===== config.mk =====
export PLATFORM = asap7
export DESIGN_NAME = div
export DESIGN_NICKNAME = d
export VERILOG_FILES = /design/src/rtl/div_pkg.sv /design/src/rtl/div_iter.sv /design/src/rtl/div.sv
export SDC_FILE = /design/constraint.sdc
export NUM_CORES = 1
export LEC_CHECK = 0
export BUFFER_PORTS_ARGS = -buffer_cell BUFx2_ASAP7_75t_R
export CAP_MARGIN = 20
export CORE_UTILIZATION = 66
export CORNER = TC
export DETAILED_ROUTE_END_ITERATION = 10
export GPL_TIMING_DRIVEN = 0
export HOLD_SLACK_MARGIN = 8.0
export PLACE_DENSITY = 0.9
export SETUP_SLACK_MARGIN = 50.0
export SYNTH_ARGS = -nofsm -noshare
export SYNTH_HDL_FRONTEND = slang
export SYNTH_SLANG_ARGS = --single-unit

===== constraint.sdc =====
# times in ps, capacitances in fF
create_clock -name clk -period 827 [get_ports clk]
set_input_delay 41.35 -clock clk [delete_from_list [all_inputs] [get_ports clk]]
set_output_delay 41.35 -clock clk [all_outputs]
set_load 2 [all_outputs]

===== src/rtl/div_pkg.sv =====
// Shared widths, FSM encoding and helpers for the
// iterative integer divider.
package div_pkg;

  localparam int DIV_LEN       = 32;
  localparam int DIV_CNT_WIDTH = 5;

  typedef enum logic [1:0] {
    IDLE = 2'd0,
    CALC = 2'd1,
    FIX  = 2'd2,
    DONE = 2'd3
  } div_state_e;

  function automatic logic [DIV_LEN-1:0] abs_val(
    input logic [DIV_LEN-1:0] v,
    input logic               sgn
  );
    return (sgn && v[DIV_LEN-1]) ? -v : v;
  endfunction

endpackage


===== src/rtl/div_iter.sv =====
// One restoring-division step: shift {rem,quot}
// left, trial-subtract divisor, keep if no borrow.
module div_iter
  import div_pkg::*;
(
  input  logic [DIV_LEN-1:0] rem_in,
  input  logic [DIV_LEN-1:0] quot_in,
  input  logic [DIV_LEN-1:0] dvsr,
  output logic [DIV_LEN-1:0] rem_out,
  output logic [DIV_LEN-1:0] quot_out
);

  logic [DIV_LEN:0] shifted;
  logic [DIV_LEN:0] trial;
  logic             borrow;

  assign shifted = {rem_in, quot_in[DIV_LEN-1]};
  assign trial   = shifted - {1'b0, dvsr};
  // rem < dvsr, so a non-negative trial fits
  // in DIV_LEN bits and bit DIV_LEN is the borrow
  assign borrow  = trial[DIV_LEN];

  assign rem_out  = borrow ? shifted[DIV_LEN-1:0]
                           : trial[DIV_LEN-1:0];
  assign quot_out = {quot_in[DIV_LEN-2:0], ~borrow};

endmodule


===== src/rtl/div.sv =====
// Multi-cycle signed/unsigned divider with RISC-V
// divide-by-zero and overflow results.
module div
  import div_pkg::*;
(
  input  logic               clk,
  input  logic               rst,
  input  logic [DIV_LEN-1:0] div_op1,
  input  logic [DIV_LEN-1:0] div_op2,
  input  logic               div_signed,
  input  logic               div_start_en,
  input  logic               div_flush,
  output logic               div_busy,
  output logic               div_done,
  output logic [DIV_LEN-1:0] div_quot,
  output logic [DIV_LEN-1:0] div_rem
);

  localparam logic [DIV_CNT_WIDTH-1:0] CNT_LAST =
    DIV_CNT_WIDTH'(DIV_LEN - 1);
  localparam logic [DIV_LEN-1:0] MIN_NEG =
    {1'b1, {(DIV_LEN-1){1'b0}}};

  div_state_e               state;
  logic [DIV_CNT_WIDTH-1:0] cnt;
  logic [DIV_LEN-1:0]       dvsr;
  logic                     q_neg;
  logic                     r_neg;
  logic                     bypass;
  logic [DIV_LEN-1:0]       rem_nx;
  logic [DIV_LEN-1:0]       quot_nx;

  logic s1;
  logic s2;
  logic div_zero;
  logic ovf;

  assign s1       = div_signed & div_op1[DIV_LEN-1];
  assign s2       = div_signed & div_op2[DIV_LEN-1];
  assign div_zero = (div_op2 == '0);
  assign ovf      = div_signed
                  & (div_op1 == MIN_NEG)
                  & (div_op2 == '1);

  div_iter u_iter (
    .rem_in   (div_rem),
    .quot_in  (div_quot),
    .dvsr     (dvsr),
    .rem_out  (rem_nx),
    .quot_out (quot_nx)
  );

  always_ff @(posedge clk) begin
    if (rst) begin
      state    <= IDLE;
      cnt      <= '0;
      dvsr     <= '0;
      q_neg    <= 1'b0;
      r_neg    <= 1'b0;
      bypass   <= 1'b0;
      div_busy <= 1'b0;
      div_done <= 1'b0;
      div_quot <= '0;
      div_rem  <= '0;
    end else if (div_flush) begin
      state    <= IDLE;
      cnt      <= '0;
      div_busy <= 1'b0;
      div_done <= 1'b0;
    end else begin
      unique case (state)
        IDLE, DONE: begin
          div_done <= 1'b0;
          if (div_start_en) begin
            div_busy <= 1'b1;
            cnt      <= '0;
            if (div_zero) begin
              div_quot <= '1;
              div_rem  <= div_op1;
              bypass   <= 1'b1;
              state    <= FIX;
            end else if (ovf) begin
              div_quot <= MIN_NEG;
              div_rem  <= '0;
              bypass   <= 1'b1;
              state    <= FIX;
            end else begin
              div_quot <= abs_val(div_op1, div_signed);
              div_rem  <= '0;
              dvsr     <= abs_val(div_op2, div_signed);
              q_neg    <= s1 ^ s2;
              r_neg    <= s1;
              bypass   <= 1'b0;
              state    <= CALC;
            end
          end else begin
            div_busy <= 1'b0;
            state    <= IDLE;
          end
        end
        CALC: begin
          div_quot <= quot_nx;
          div_rem  <= rem_nx;
          cnt      <= cnt + 1'b1;
          if (cnt == CNT_LAST)
            state <= FIX;
        end
        FIX: begin
          // Signs are only set in signed mode, and the
          // bypass results are already final
          if (!bypass && q_neg)
            div_quot <= -div_quot;
          if (!bypass && r_neg)
            div_rem <= -div_rem;
          div_done <= 1'b1;
          state    <= DONE;
        end
        default: state <= IDLE;
      endcase
    end
  end

endmodule


### Word-level counts from Yosys, hierarchy flattened

Cells that the tools add are included.

| word-level totals | value |
|---|---|
| flip-flop bits (word level) | 108 |
| bits of input ports | 69 |
| output and inout port bits | 66 |
| word-level logic and storage cells | 74 |

| operators by class | value |
|---|---|
| $add $sub $neg | 6 |
| eq/ne operators | 10 |
| multiplexer cells | 23 |
| bitwise gates (word level) | 9 |
| reduce and logical (&&, ||, !) cells | 16 |

Operator list:

| kind | number |
|---|---|
| $mux 32 | 10 |
| $pmux 32 s3 | 2 |
| $neg 32->32 | 4 |
| $eq 32x32->1 const B | 2 |
| $sub 33x32->33 | 1 |
| $logic_not 32->1 | 1 |
| $pmux 5 s2 | 1 |
| $reduce_and 3->1 | 3 |
| $mux 2 | 4 |
| $ne 2x2->1 const B | 4 |
| $pmux 2 s3 | 1 |
| $add 5x1->5 const B | 1 |
| $eq 5x5->1 const B | 1 |
| $mux 5 | 1 |
| $reduce_and 5->1 | 1 |
| $and 1x1->1 | 4 |
| $eq 2x2->1 const B | 2 |
| $logic_and 1x1->1 | 4 |
| $not 1->1 | 4 |
| $reduce_bool 2->1 | 2 |
| $reduce_or 2->1 | 2 |
| $mux 1 | 3 |
| $eq 2x1->1 const B | 1 |
| $logic_not 2->1 | 1 |
| 4 further kinds | 4 |

### Logic depth before layout (Yosys ltp)

Gate-level depths: netlist (run 1).

| logic depth | value |
|---|---|
| depth after elaboration | 7 |
| depth in mapped cells | 13 |
| gate-level depth less buffers | 12 |

### Hierarchy

Synthesis (run 1) repeated with hierarchy kept, for this count alone.

| unflattened totals | value |
|---|---|
| cell total of the unflattened synthesis | 1553 |
| area total of the unflattened synthesis | 179.421 um^2 |

By module, submodules not included:

| module | times used | cells an instance | area an instance (um^2) | seq. area each (um^2) |
|---|---|---|---|---|
| div | 1 | 1066 | 127.167 | 31.493 |
| div_iter | 1 | 487 | 52.255 | 0.000 |

### Worst setup path after synthesis (run 1)

No wires, ideal clock.

| path | value |
|---|---|
| path type | input -> register |
| from | input div_op2[3] |
| to | register div_rem[0] |
| arrival | 444.5 ps |
| data required time | 806.8 ps |
| setup slack | 362.3 ps |
| cell stages on the path | 10 |
| path through | OR5x1 OR5x1 OR5x1 OR4x1 OR3x1 OR2x2 OR3x1 OA211x2 OAI21x1 OA211x2 |

| on the way | value |
|---|---|
| cells in the longest elaborated chain, start to end | 4 |

RTL lines:

| what | line | text |
|---|---|---|
| start: declaration | div.sv:9 | `input logic [DIV_LEN-1:0] div_op2,` |
| $logic_not 32->1 | div.sv:40 | `assign div_zero = (div_op2 == '0);` |
| $mux 32 | div.sv:77 | `if (div_zero) begin` |
| $mux 32 | div.sv:74 | `if (div_start_en) begin` |
| $pmux 32 s3 | div.sv:71 | `unique case (state)` |
| end signal: assignment | div.sv:79 | `div_rem <= div_op1;` |
| end signal: assignment | div.sv:103 | `div_rem <= rem_nx;` |
| end signal: assignment | div.sv:114 | `div_rem <= -div_rem;` |
| end: declaration | div.sv:16 | `output logic [DIV_LEN-1:0] div_rem` |

No other way between the ends. The select of a mux whose other input is x is not followed.
A chain may end at the register's enable or synchronous reset.

### Worst setup path after layout (run 1)

| path | value |
|---|---|
| from | register div_quot[0] |
| to | register div_quot[31] |

| on the way | value |
|---|---|
| cells in the longest elaborated chain, start to end | 3 |

RTL lines:

| what | line | text |
|---|---|---|
| start: declaration | div.sv:15 | `output logic [DIV_LEN-1:0] div_quot,` |
| start signal: assignment | div.sv:88 | `div_quot <= abs_val(div_op1, div_signed);` |
| start signal: assignment | div.sv:102 | `div_quot <= quot_nx;` |
| start signal: assignment | div.sv:112 | `div_quot <= -div_quot;` |
| $neg 32->32 | div.sv:112 |  |
| $mux 32 | div.sv:111 | `if (!bypass && q_neg)` |
| $pmux 32 s3 | div.sv:71 |  |

No other way between the ends. The select of a mux whose other input is x is not followed.

==> results.py, run 1 <==
metrics = {
    "outcome": {
        "status": "finished, final reports clean",
    },
    "place": {
        "post_dp_cell_area_um2": 178,
        "post-dp-hpwl_mm": 3.59,
        "gp_congestion": 0.657,
        "port_buffers": 133,
    },
    "power": {
        "powerDensity_nw_per_um2": 3410,
        "total_power_uw": 614,
        "pwr-share-clk_pct": 14.6,
        "comb_power_share_pct": 55.4,
        "peakVddDrop_mv": 1.25,
        "p_int_uw": 376,
        "leakage_uw": 0.154,
        "seq_power_share_pct": 30.0,
        "power_switching_share_pct": 38.8,
        "p_switching_uw": 238,
    },
    "run": {
        "maxCapViolCount": 0,
    },
    "sta": {
        "finalSetupTns_ps": 0,
        "fin_worst_skew_ps": 6.97,
        "holdWs_ps": 14.1,
        "max_freq_mhz": 1980,
        "hold_viol": 0,
        "period_minus_slack_ps": 505,
        "slew_headroom_pct": 74.9,
        "slew_violations": 0,
        "tightest_slew_ps": 80.2,
        "timing.final.crit_share_pct": 61.1,
        "setup_viol": 0,
        "rsz0062_at_grt": "no",
    },
    "die": {
        "num_rows": 58,
        "die_area_um2": 316,
        "io_pins": 135,
        "core_um2": 246,
        "start_util_pct": 66.8,
        "die_h_um": 17.8,
        "die_w_um": 17.8,
    },
    "global_routing": {
        "grt_pass1_vias": 12700,
        "grt_max_degree": 20,
        "grtUsageTotal_pct": 16.3,
        "overflow": 0,
        "grt_pass1_wl_mm": 6.60,
    },
    "clocking": {
        "hold_buffers": 6,
        "clock-sinks": 108,
        "post_cts_resized": 0,
        "numCtsBuffers": 9,
        "h-tree-depth": 3,
        "clk_pin_slew_ps": 35,
        "cts_setup_buffers": 0,
        "cts_tree": "done",
        "clock-root-buffer": "BUFx4",
        "cts_buffer_depth": 2,
        "clk_latency_ps": 74,
    },
    "yosys": {
        "async_flop_share_pct": 0,
        "synth-seq-area-share_pct": 19.2,
        "ys.flop_type": "DFFHQNx1",
        "yosysWarnings": 1,
        "ys_seq_elements": 108,
        "synth_cell_types": 39,
        "syn_area_um2": 164,
        "synth_most_common_cell": "XNOR2x2",
        "syn_area_per_cell_um2": 0.120,
        "synthesis.nets": 1440,
        "synth_top_area_share_pct": 19.2,
        "synth.area.top_cells": "DFFHQNx1 (19%), XNOR2x2 (13%), OA211x2 (6.7%)",
        "synth_top_area_cell": "DFFHQNx1",
        "yosys-top-cells-count": "XNOR2x2 (131), INVx1 (119), DFFHQNx1 (108)",
        "synth_cells": 1370,
    },
    "detailed_routing": {
        "ant_nets": 0,
        "routedWlPerCell_um": 2.70,
        "viasPerCell": 8.82,
        "wl_mm": 4.44,
        "m2_length_mm": 1.35,
        "dr_wl_m3_mm": 2.25,
        "vias": 14500,
        "drtPass1Iterations": 4,
        "drt-initial-drc-count": 401,
        "dr_wl_m4_um": 677,
        "remaining_drc_errors": 0,
    },
    "setup_path": {
        "arrival_ps": 564,
        "crit_required_ps": 886,
        "crit_fanout": 7,
        "cp-end-kind": "register",
        "reg2reg_depth": 9,
        "cp-start-kind": "register",
        "critPathKind": "reg -> reg",
    },
    "min_path": {
        "holdPathStages": 4,
        "hold_path_class": "in -> reg",
    },
    "finish": {
        "layout-drive-gt1-share_pct": 49.3,
        "fin_nets": 1590,
        "area_growth_pct": 9.40,
        "fin_util_pct": 73.1,
        "antennaDiodeCount": 0,
        "stdcell_area_um2": 180,
        "fillerInstances": 1333,
    },
}
-- path summary, 6_finish.rpt --
kind	endpoint	slack (ps)	from
min reg2reg	div_quot[19]$_SDFFE_PP0P_	66	div_quot[19]$_SDFFE_PP0P_
min	dvsr[10]$_SDFFE_PP0P_	14	div_op2[10]
max reg2reg	div_quot[31]$_SDFFE_PP0P_	322	div_quot[0]$_SDFFE_PP0P_
max	div_quot[31]$_SDFFE_PP0P_	322	div_quot[0]$_SDFFE_PP0P_
-- cell usage in the layout, fill, tap and decap left out, drive strengths merged, types with 2 or more instances in the layout --
cell | netlist | layout
OAI22 | 3 | 3
OAI21 | 29 | 29
AND3 | 62 | 62
OA211 | 95 | 95
OR3 | 60 | 60
AOI211 | 12 | 12
AO221 | 52 | 52
AND2 | 80 | 80
OA21 | 90 | 90
NOR2 | 21 | 21
NOR3 | 4 | 4
OA222 | 8 | 8
MAJ | 21 | 21
AO31 | 2 | 2
NAND3 | 2 | 2
AOI21 | 14 | 14
OR5 | 6 | 6
AOI22 | 9 | 9
AO22 | 7 | 7
AOI221 | 5 | 5
AO222 | 3 | 3
XNOR2 | 131 | 131
XOR2 | 31 | 31
AO32 | 6 | 6
BUF | 91 | 240
DFFHQN | 108 | 108
AND4 | 44 | 44
AND5 | 14 | 14
OA31 | 12 | 12
INV | 119 | 124
NAND2 | 84 | 84
AO21 | 97 | 97
OR2 | 30 | 30
OR4 | 15 | 15
-- sequential cells by signal (all words and copies together), names as in the netlist --
signal / count
state: 2
div_rem: 32
div_busy: 1
r_neg: 1
q_neg: 1
div_done: 1
cnt: 5
dvsr: 32
div_quot: 32
bypass: 1
-- layout make-up --
class | instances | area [um^2] | area share [%]
buffer | 91 | 6.71 | 3.73
clock buffer | 10 | 1.04 | 0.575
clock inverter | 6 | 0.904 | 0.503
inverter | 119 | 5.21 | 2.89
multi-input combinational | 1052 | 121 | 67.3
sequential | 108 | 31.5 | 17.5
tap | 116 | 3.38 | 1.88
timing repair buffer | 139 | 10.1 | 5.63
-- critical path, cell delays in order, from the launching register on --
cell and delay (ps):
DFFHQNx1 76, AND3x1 50, AND5x1 67, AND5x1 59
AND3x1 47, AND4x1 54, AND5x1 51, XNOR2x2 38
OA211x2 32, AOI211x1 15
-- power by group through the flow --
| stage | registers [uW] | clock network [uW] | logic, uW |
|---|---|---|---|
| 2_1_floorplan | 188 | 0 | 284 |
| 3_3_place_gp | 191 | 0 | 331 |
| 3_5_place_dp | 191 | 0 | 335 |
| 4_1_cts | 184 | 88.2 | 336 |
| 5_1_grt | 185 | 92.6 | 350 |
| 6_report | 184 | 89.9 | 340 |
-- logic make-up after synthesis --
logic type,Yosys count,share of synthesized area [%]
AO/OA/AOI/OAI,446,32.4
AND/OR/NAND/NOR,422,23.6
buffers and inverters,210,7.24
XOR/XNOR,162,15.8
flip-flops,108,19.2
adder cells (fa/ha/maj),22,1.80
-- layer usage --
layer / GRT usage, % / vias to the layer above
M7: 0 / -
M6: 0 / 0
M5: 4.55 / 2
M4: 3.64 / 161
M3: 35.5 / 1324
M2: 35.2 / 7714
M1: - / 5275
-- through the flow --
stage | instances | setup WS, ps
detailed placement | 1619 | 277
CTS | 1641 | 324
floorplan | 1370 | 362
global route | 1641 | 310
finish | 1641 | 322
global placement | 1619 | 281
(Power assumes the default switching activity.)
==> run 2, diff against run 1 <==
--- a/config.mk
+++ b/config.mk
@@ -7,12 +7,12 @@
 export LEC_CHECK = 0
 export BUFFER_PORTS_ARGS = -buffer_cell BUFx2_ASAP7_75t_R
 export CAP_MARGIN = 20
-export CORE_UTILIZATION = 66
+export CORE_UTILIZATION = 61
 export CORNER = TC
 export DETAILED_ROUTE_END_ITERATION = 10
 export GPL_TIMING_DRIVEN = 0
 export HOLD_SLACK_MARGIN = 8.0
-export PLACE_DENSITY = 0.9
+export PLACE_DENSITY = 0.84
 export SETUP_SLACK_MARGIN = 50.0
 export SYNTH_ARGS = -nofsm -noshare
 export SYNTH_HDL_FRONTEND = slang
==> constraint.sdc (replaced) <==
# times in ps, capacitances in fF
create_clock -name clk -period 505 [get_ports clk]
set_input_delay 25.25 -clock clk [delete_from_list [all_inputs] [get_ports clk]]
set_output_delay 25.25 -clock clk [all_outputs]
set_load 2 [all_outputs]
==> run 2 against run 1 <==
  * Clock power grew 100%
  * Critical path depth grew 1
  * Design area grew 3.8%
  * Critical path type is now in -> reg
  * Non-clock buffer count grew 57
  * Cell count grew 3.8%
==> results.py, run 2 (synthesis results as in run 1) <==
metrics = {
    "finish": {
        "area_growth_pct": 13.6,
        "final_common_cell": "BUFx2",
        "fin_nets": 1648,
        "layout_common_cells": "BUFx2 (258), XNOR2x2 (131), INVx1 (113), DFFHQNx1 (105), AO21x1 (97)",
        "antennaDiodeCount": 0,
        "reg_top3": "div_quot x32, div_rem x32, dvsr x32",
        "layout-drive-gt1-share_pct": 52.2,
    },
    "detailed_routing": {
        "wl_mm": 4.55,
        "viasPerCell": 8.53,
        "dr_wl_m4_um": 665,
        "dr_wl_m3_mm": 2.30,
        "drtPass1Iterations": 4,
        "m2_length_mm": 1.43,
        "remaining_drc_errors": 0,
        "vias": 14500,
        "drt-initial-drc-count": 385,
        "routedWlPerCell_um": 2.67,
        "ant_nets": 0,
    },
    "run": {
        "maxCapViolCount": 0,
    },
    "min_path": {
        "hold_path_class": "in -> reg",
        "worstHoldStart": "div_op1[16]",
    },
    "clocking": {
        "clk_latency_ps": 73,
        "numCtsBuffers": 9,
        "cts_buffer_depth": 2,
        "h-tree-depth": 3,
        "clk_pin_slew_ps": 36,
        "cts_tree": "done",
        "clock-sinks": 108,
        "clock-root-buffer": "BUFx4",
    },
    "die": {
        "die_area_um2": 339,
        "num_rows": 60,
        "die_w_um": 18.4,
        "die_h_um": 18.4,
        "core_um2": 265,
        "io_pins": 135,
        "start_util_pct": 62.0,
    },
    "sta": {
        "slew_headroom_pct": 77.2,
        "hold_viol": 0,
        "slew_violations": 0,
        "period_minus_slack_ps": 454,
        "finalSetupTns_ps": 0,
        "rsz0062_at_grt": "yes",
        "max_freq_mhz": 2200,
        "fin_worst_skew_ps": 6.32,
        "timing.final.crit_share_pct": 89.9,
        "holdWs_ps": 10.1,
        "tightest_slew_ps": 72.9,
        "setup_viol": 0,
    },
    "place": {
        "post-dp-hpwl_mm": 3.59,
        "gp_congestion": 0.657,
        "port_buffers": 133,
    },
    "power": {
        "leakage_uw": 0.163,
        "peakVddDrop_mv": 3.33,
        "powerDensity_nw_per_um2": 5710,
    },
    "setup_path": {
        "r2r_start": "div_rem[16]$_SDFFE_PP0P_",
        "crit_required_ps": 564,
        "cp-start-kind": "input port",
        "arrival_ps": 513,
        "cp-end-kind": "register",
        "critPathKind": "in -> reg",
        "crit_start": "div_op2[3]",
        "crit_fanout": 10,
    },
    "global_routing": {
        "grt_pass1_wl_mm": 6.71,
        "overflow": 0,
        "grt_max_degree": 21,
        "grtUsageTotal_pct": 15.4,
        "grt_pass1_vias": 12700,
    },
    "outcome": {
        "status": "finished, final reports clean",
    },
}
[run 2: cell types whose count changed in the layout (fill, tap and decap cells not counted), moves of 3 or more]
cell,delta
BUFx6f,+4
INVx2,+6
BUFx2,+29
DFFHQNx2,+3
AND3x2,+3
BUFx3,+23
AND3x1,-3
INVx1,-6
DFFHQNx1,-3
[run 2: metrics by stage]
step	std cells	power, uW	area, um^2	worst slack (ps)	utilization [%]
6_report	1703	1070	187	51.0	70.5
5_1_grt	1703	1090	187	46.8	70.5
4_1_cts	1674	1050	184	49.3	69.4
3_5_place_dp	1623	861	178	-28.5	67.1
3_3_place_gp	1623	856	178	-26.2	67.1
2_1_floorplan	1370	775	165	56.4	-
[run 2: metal layers]
layer  GRT usage [%]  vias to the layer above  share of wire (%)
M4              3.88                      139                 15
M6             0.145                        2               0.13
M7             0.199                        -               0.13
M1                 -                     5394                  -
M2              34.1                     7726                 31
M3              32.9                     1266                 51
M5              3.64                        4                3.2
[run 2: final timing paths]
path	endpoint	slack (ps)	cells past startpoint
max	dvsr[27]$_SDFFE_PP0P_	51	10
min	div_quot[16]$_SDFFE_PP0P_	10	4
max reg2reg	div_rem[10]$_SDFFE_PP0P_	53	11
min reg2reg	div_quot[23]$_SDFFE_PP0P_	65	1
[run 2: cell type report]
cell class / count / area [um^2]
Clock buffer: 11 / 1.79
Tap cell: 120 / 3.50
Sequential cell: 108 / 31.5
Multi-Input combinational cell: 1053 / 122
Buffer: 91 / 7.06
Clock inverter: 5 / 1.25
Fill cell: 1395 / 78.3
Timing Repair Buffer: 196 / 14.6
Inverter: 119 / 5.29
[run 2: worst max-delay path, stage by stage]
cell and delay [ps]:
BUFx2 21, OR5x1 60, OR5x1 64, OR5x1 66, OR4x1 62, OR3x1 53, OA21x2 41, NAND2x2 34
BUFx2 42, OA211x2 35
[run 2: timing repair]
item / in CTS / in global routing
pin swaps: 4 / 8
hold endpoints to repair: 25 / 18
resized for setup: 13 / 18
gates cloned: 0 / 2
setup buffers: 12 / 9
hold buffers: 23 / 18
setup endpoints to repair: 35 / 60
[run 2: report_power, final]
group | internal (uW) | switching (uW)
logic | 312 | 271
clock network | 79.9 | 104
registers | 277 | 22.9
==> run 3, diff against run 2 <==
--- a/config.mk
+++ b/config.mk
@@ -10,7 +10,6 @@
 export CORE_UTILIZATION = 61
 export CORNER = TC
 export DETAILED_ROUTE_END_ITERATION = 10
-export GPL_TIMING_DRIVEN = 0
 export HOLD_SLACK_MARGIN = 8.0
 export PLACE_DENSITY = 0.84
 export SETUP_SLACK_MARGIN = 50.0
==> run 3 against run 2 <==
  * Design area fell by 2.4%
  * Die area stayed put
  * Sequential share of layout area increased by 0.44 points
  * Clock skew shrank 0.30 ps
  * Sequential power increased by 4%
  * Largest cell class unchanged
==> results.py, run 3 (synthesis results as in run 1) <==
metrics = {
    "global_routing": {
        "grt_pass1_vias": 12300,
        "grtUsageTotal_pct": 13.9,
        "grt_max_degree": 59,
        "overflow": 0,
        "grt_pass1_wl_mm": 6.23,
    },
    "setup_path": {
        "reg2reg_depth": 13,
        "reg2reg_to": "div_rem[13]$_SDFFE_PP0P_",
        "cp_slowest_cell": "DFFHQNx1",
        "cp_top_family": "compound AO/OA/AOI/OAI gates",
        "cp-end-kind": "register",
        "crit_fanout": 7,
        "cp_common_cell": "OA211x2",
        "critPathBufInv": 2,
        "critPathKind": "reg -> reg",
        "crit_required_ps": 572,
        "r2r_slack_ps": 48,
        "cpPeakStageDelay_ps": 64,
        "cp-start-kind": "register",
        "r2r_start": "dvsr[0]$_SDFFE_PP0P_",
        "cp_cell_sequence": "INVx2 -> AND2x4 -> FAx1 -> MAJx2 -> OA211x2 -> OA21x2 -> OA31x2 -> OA31x2 -> BUFx6f -> OA211x2 -> XNOR2x2 -> AO21x1 -> OA211x2",
        "arrival_ps": 524,
    },
    "die": {
        "num_rows": 60,
        "die_area_um2": 339,
        "start_util_pct": 62.0,
        "die_h_um": 18.4,
        "io_pins": 135,
        "die_w_um": 18.4,
        "core_um2": 265,
    },
    "power": {
        "p_int_uw": 666,
        "p_switching_uw": 383,
        "pwr-share-clk_pct": 17.3,
        "power_switching_share_pct": 36.5,
        "peakVddDrop_mv": 3.61,
        "seq_power_share_pct": 29.6,
        "leakage_uw": 0.159,
        "comb_power_share_pct": 53.1,
        "total_power_uw": 1050,
        "powerDensity_nw_per_um2": 5760,
    },
    "clocking": {
        "clk_latency_ps": 72,
        "clk_pin_slew_ps": 35,
        "h-tree-depth": 3,
        "cts_tree": "done",
        "numCtsBuffers": 9,
        "cts_buffer_depth": 2,
        "clock-root-buffer": "BUFx4",
        "clock-sinks": 108,
    },
    "sta": {
        "timing.final.crit_share_pct": 90.4,
        "holdWs_ps": 9.83,
        "max_freq_mhz": 2190,
        "slew_violations": 0,
        "fin_worst_skew_ps": 6.03,
        "tightest_slew_ps": 227,
        "hold_viol": 0,
        "setup_viol": 0,
        "slew_headroom_pct": 28.9,
        "finalSetupTns_ps": 0,
        "rsz0062_at_grt": "yes",
        "period_minus_slack_ps": 457,
    },
    "place": {
        "gp_congestion": 0.641,
        "post-dp-hpwl_mm": 3.15,
        "port_buffers": 134,
    },
    "detailed_routing": {
        "wl_mm": 4.12,
        "remaining_drc_errors": 0,
        "drt-initial-drc-count": 386,
        "routedWlPerCell_um": 2.52,
        "ant_nets": 0,
        "drtPass1Iterations": 4,
        "viasPerCell": 8.61,
        "vias": 14100,
    },
    "min_path": {
        "holdPathStages": 3,
        "hold_path_class": "in -> reg",
        "worstHoldStart": "div_op1[15]",
        "whs_endpoint": "div_rem[15]$_SDFFE_PP0P_",
    },
    "outcome": {
        "status": "finished, final reports clean",
    },
    "finish": {
        "layout-drive-gt1-share_pct": 50.2,
        "fillerInstances": 1381,
        "fin_util_pct": 68.7,
        "fin_nets": 1584,
        "layout_common_cells": "BUFx2 (165), XNOR2x2 (131), INVx1 (117), DFFHQNx1 (102), AO21x1 (97)",
        "area_growth_pct": 10.8,
        "antennaDiodeCount": 0,
        "final_common_cell": "BUFx2",
        "reg_top3": "div_quot x32, div_rem x32, dvsr x32",
    },
    "run": {
        "maxCapViolCount": 0,
    },
}
run 3: power groups by stage:
| stage | registers, uW | logic (uW) | clock network, uW |
|---|---|---|---|
| floorplan | 309 | 466 | 0 |
| global placement | 322 | 526 | 0 |
| detailed placement | 322 | 532 | 0 |
| CTS | 309 | 542 | 180 |
| global route | 312 | 575 | 187 |
| finish | 311 | 558 | 181 |
run 3: timing repair:
action / 4_1_cts / 5_1_grt
hold endpoints to repair: 16 / 11
hold buffers: 20 / 11
gates resized for setup: 9 / 11
setup buffers: 9 / 11
setup endpoints to repair: 38 / 24
pin swaps: 1 / 4
gates cloned: 0 / 1
run 3: worst max-delay path by stage:
stage	start	endpoint	slack [ps]	cells after the start
2_1_floorplan	div_op2[3]	div_rem[0]$_SDFFE_PP0P_	56	10
3_5_place_dp	div_op2[3]	div_quot[10]$_SDFFE_PP0P_	28	9
3_3_place_gp	div_op2[3]	div_quot[10]$_SDFFE_PP0P_	33	9
4_1_cts	div_rem[13]$_SDFFE_PP0P_	div_rem[31]$_SDFFE_PP0P_	51	11
5_1_grt	dvsr[0]$_SDFFE_PP0P_	div_rem[13]$_SDFFE_PP0P_	39	13
6_report	dvsr[0]$_SDFFE_PP0P_	div_rem[13]$_SDFFE_PP0P_	48	13
run 3: area by class of cell:
type	count	area, um^2	area share [%]
Clock buffer	12	2.00	1.10
Timing Repair Buffer	224	17.6	9.66
Inverter	119	5.23	2.87
Sequential cell	108	31.6	17.3
Multi-Input combinational cell	1052	122	66.8
Tap cell	120	3.50	1.92
Clock inverter	4	0.583	0.320
run 3: routing by layer:
metal  routed length [um]  GRT usage (%)  vias up
M7                      0              0        -
M6                      2              0        0
M5                     96           2.59        2
M4                    602           3.86      118
M3                   2010           28.6     1128
M2                   1410           32.5     7595
M1                      -              -     5263
run 3: worst reg2reg max path: stages, from the launching register on:
cell and delay, ps:
DFFHQNx1 64, INVx2 15, AND2x4 23, FAx1 33, MAJx2 39, OA211x2 35
OA21x2 32, OA31x2 29, OA31x2 40, BUFx6f 26, OA211x2 29, XNOR2x2 34
AO21x1 19, OA211x2 35
run 3: metrics by stage:
stage | area, um^2 | setup slack (ps) | instances
final | 182 | 48.3 | 1639
after global routing | 182 | 38.5 | 1639
after CTS | 180 | 50.9 | 1616
after detailed placement | 175 | 28.0 | 1571
after global placement | 175 | 32.5 | 1571
after floorplan | 165 | 56.4 | 1370
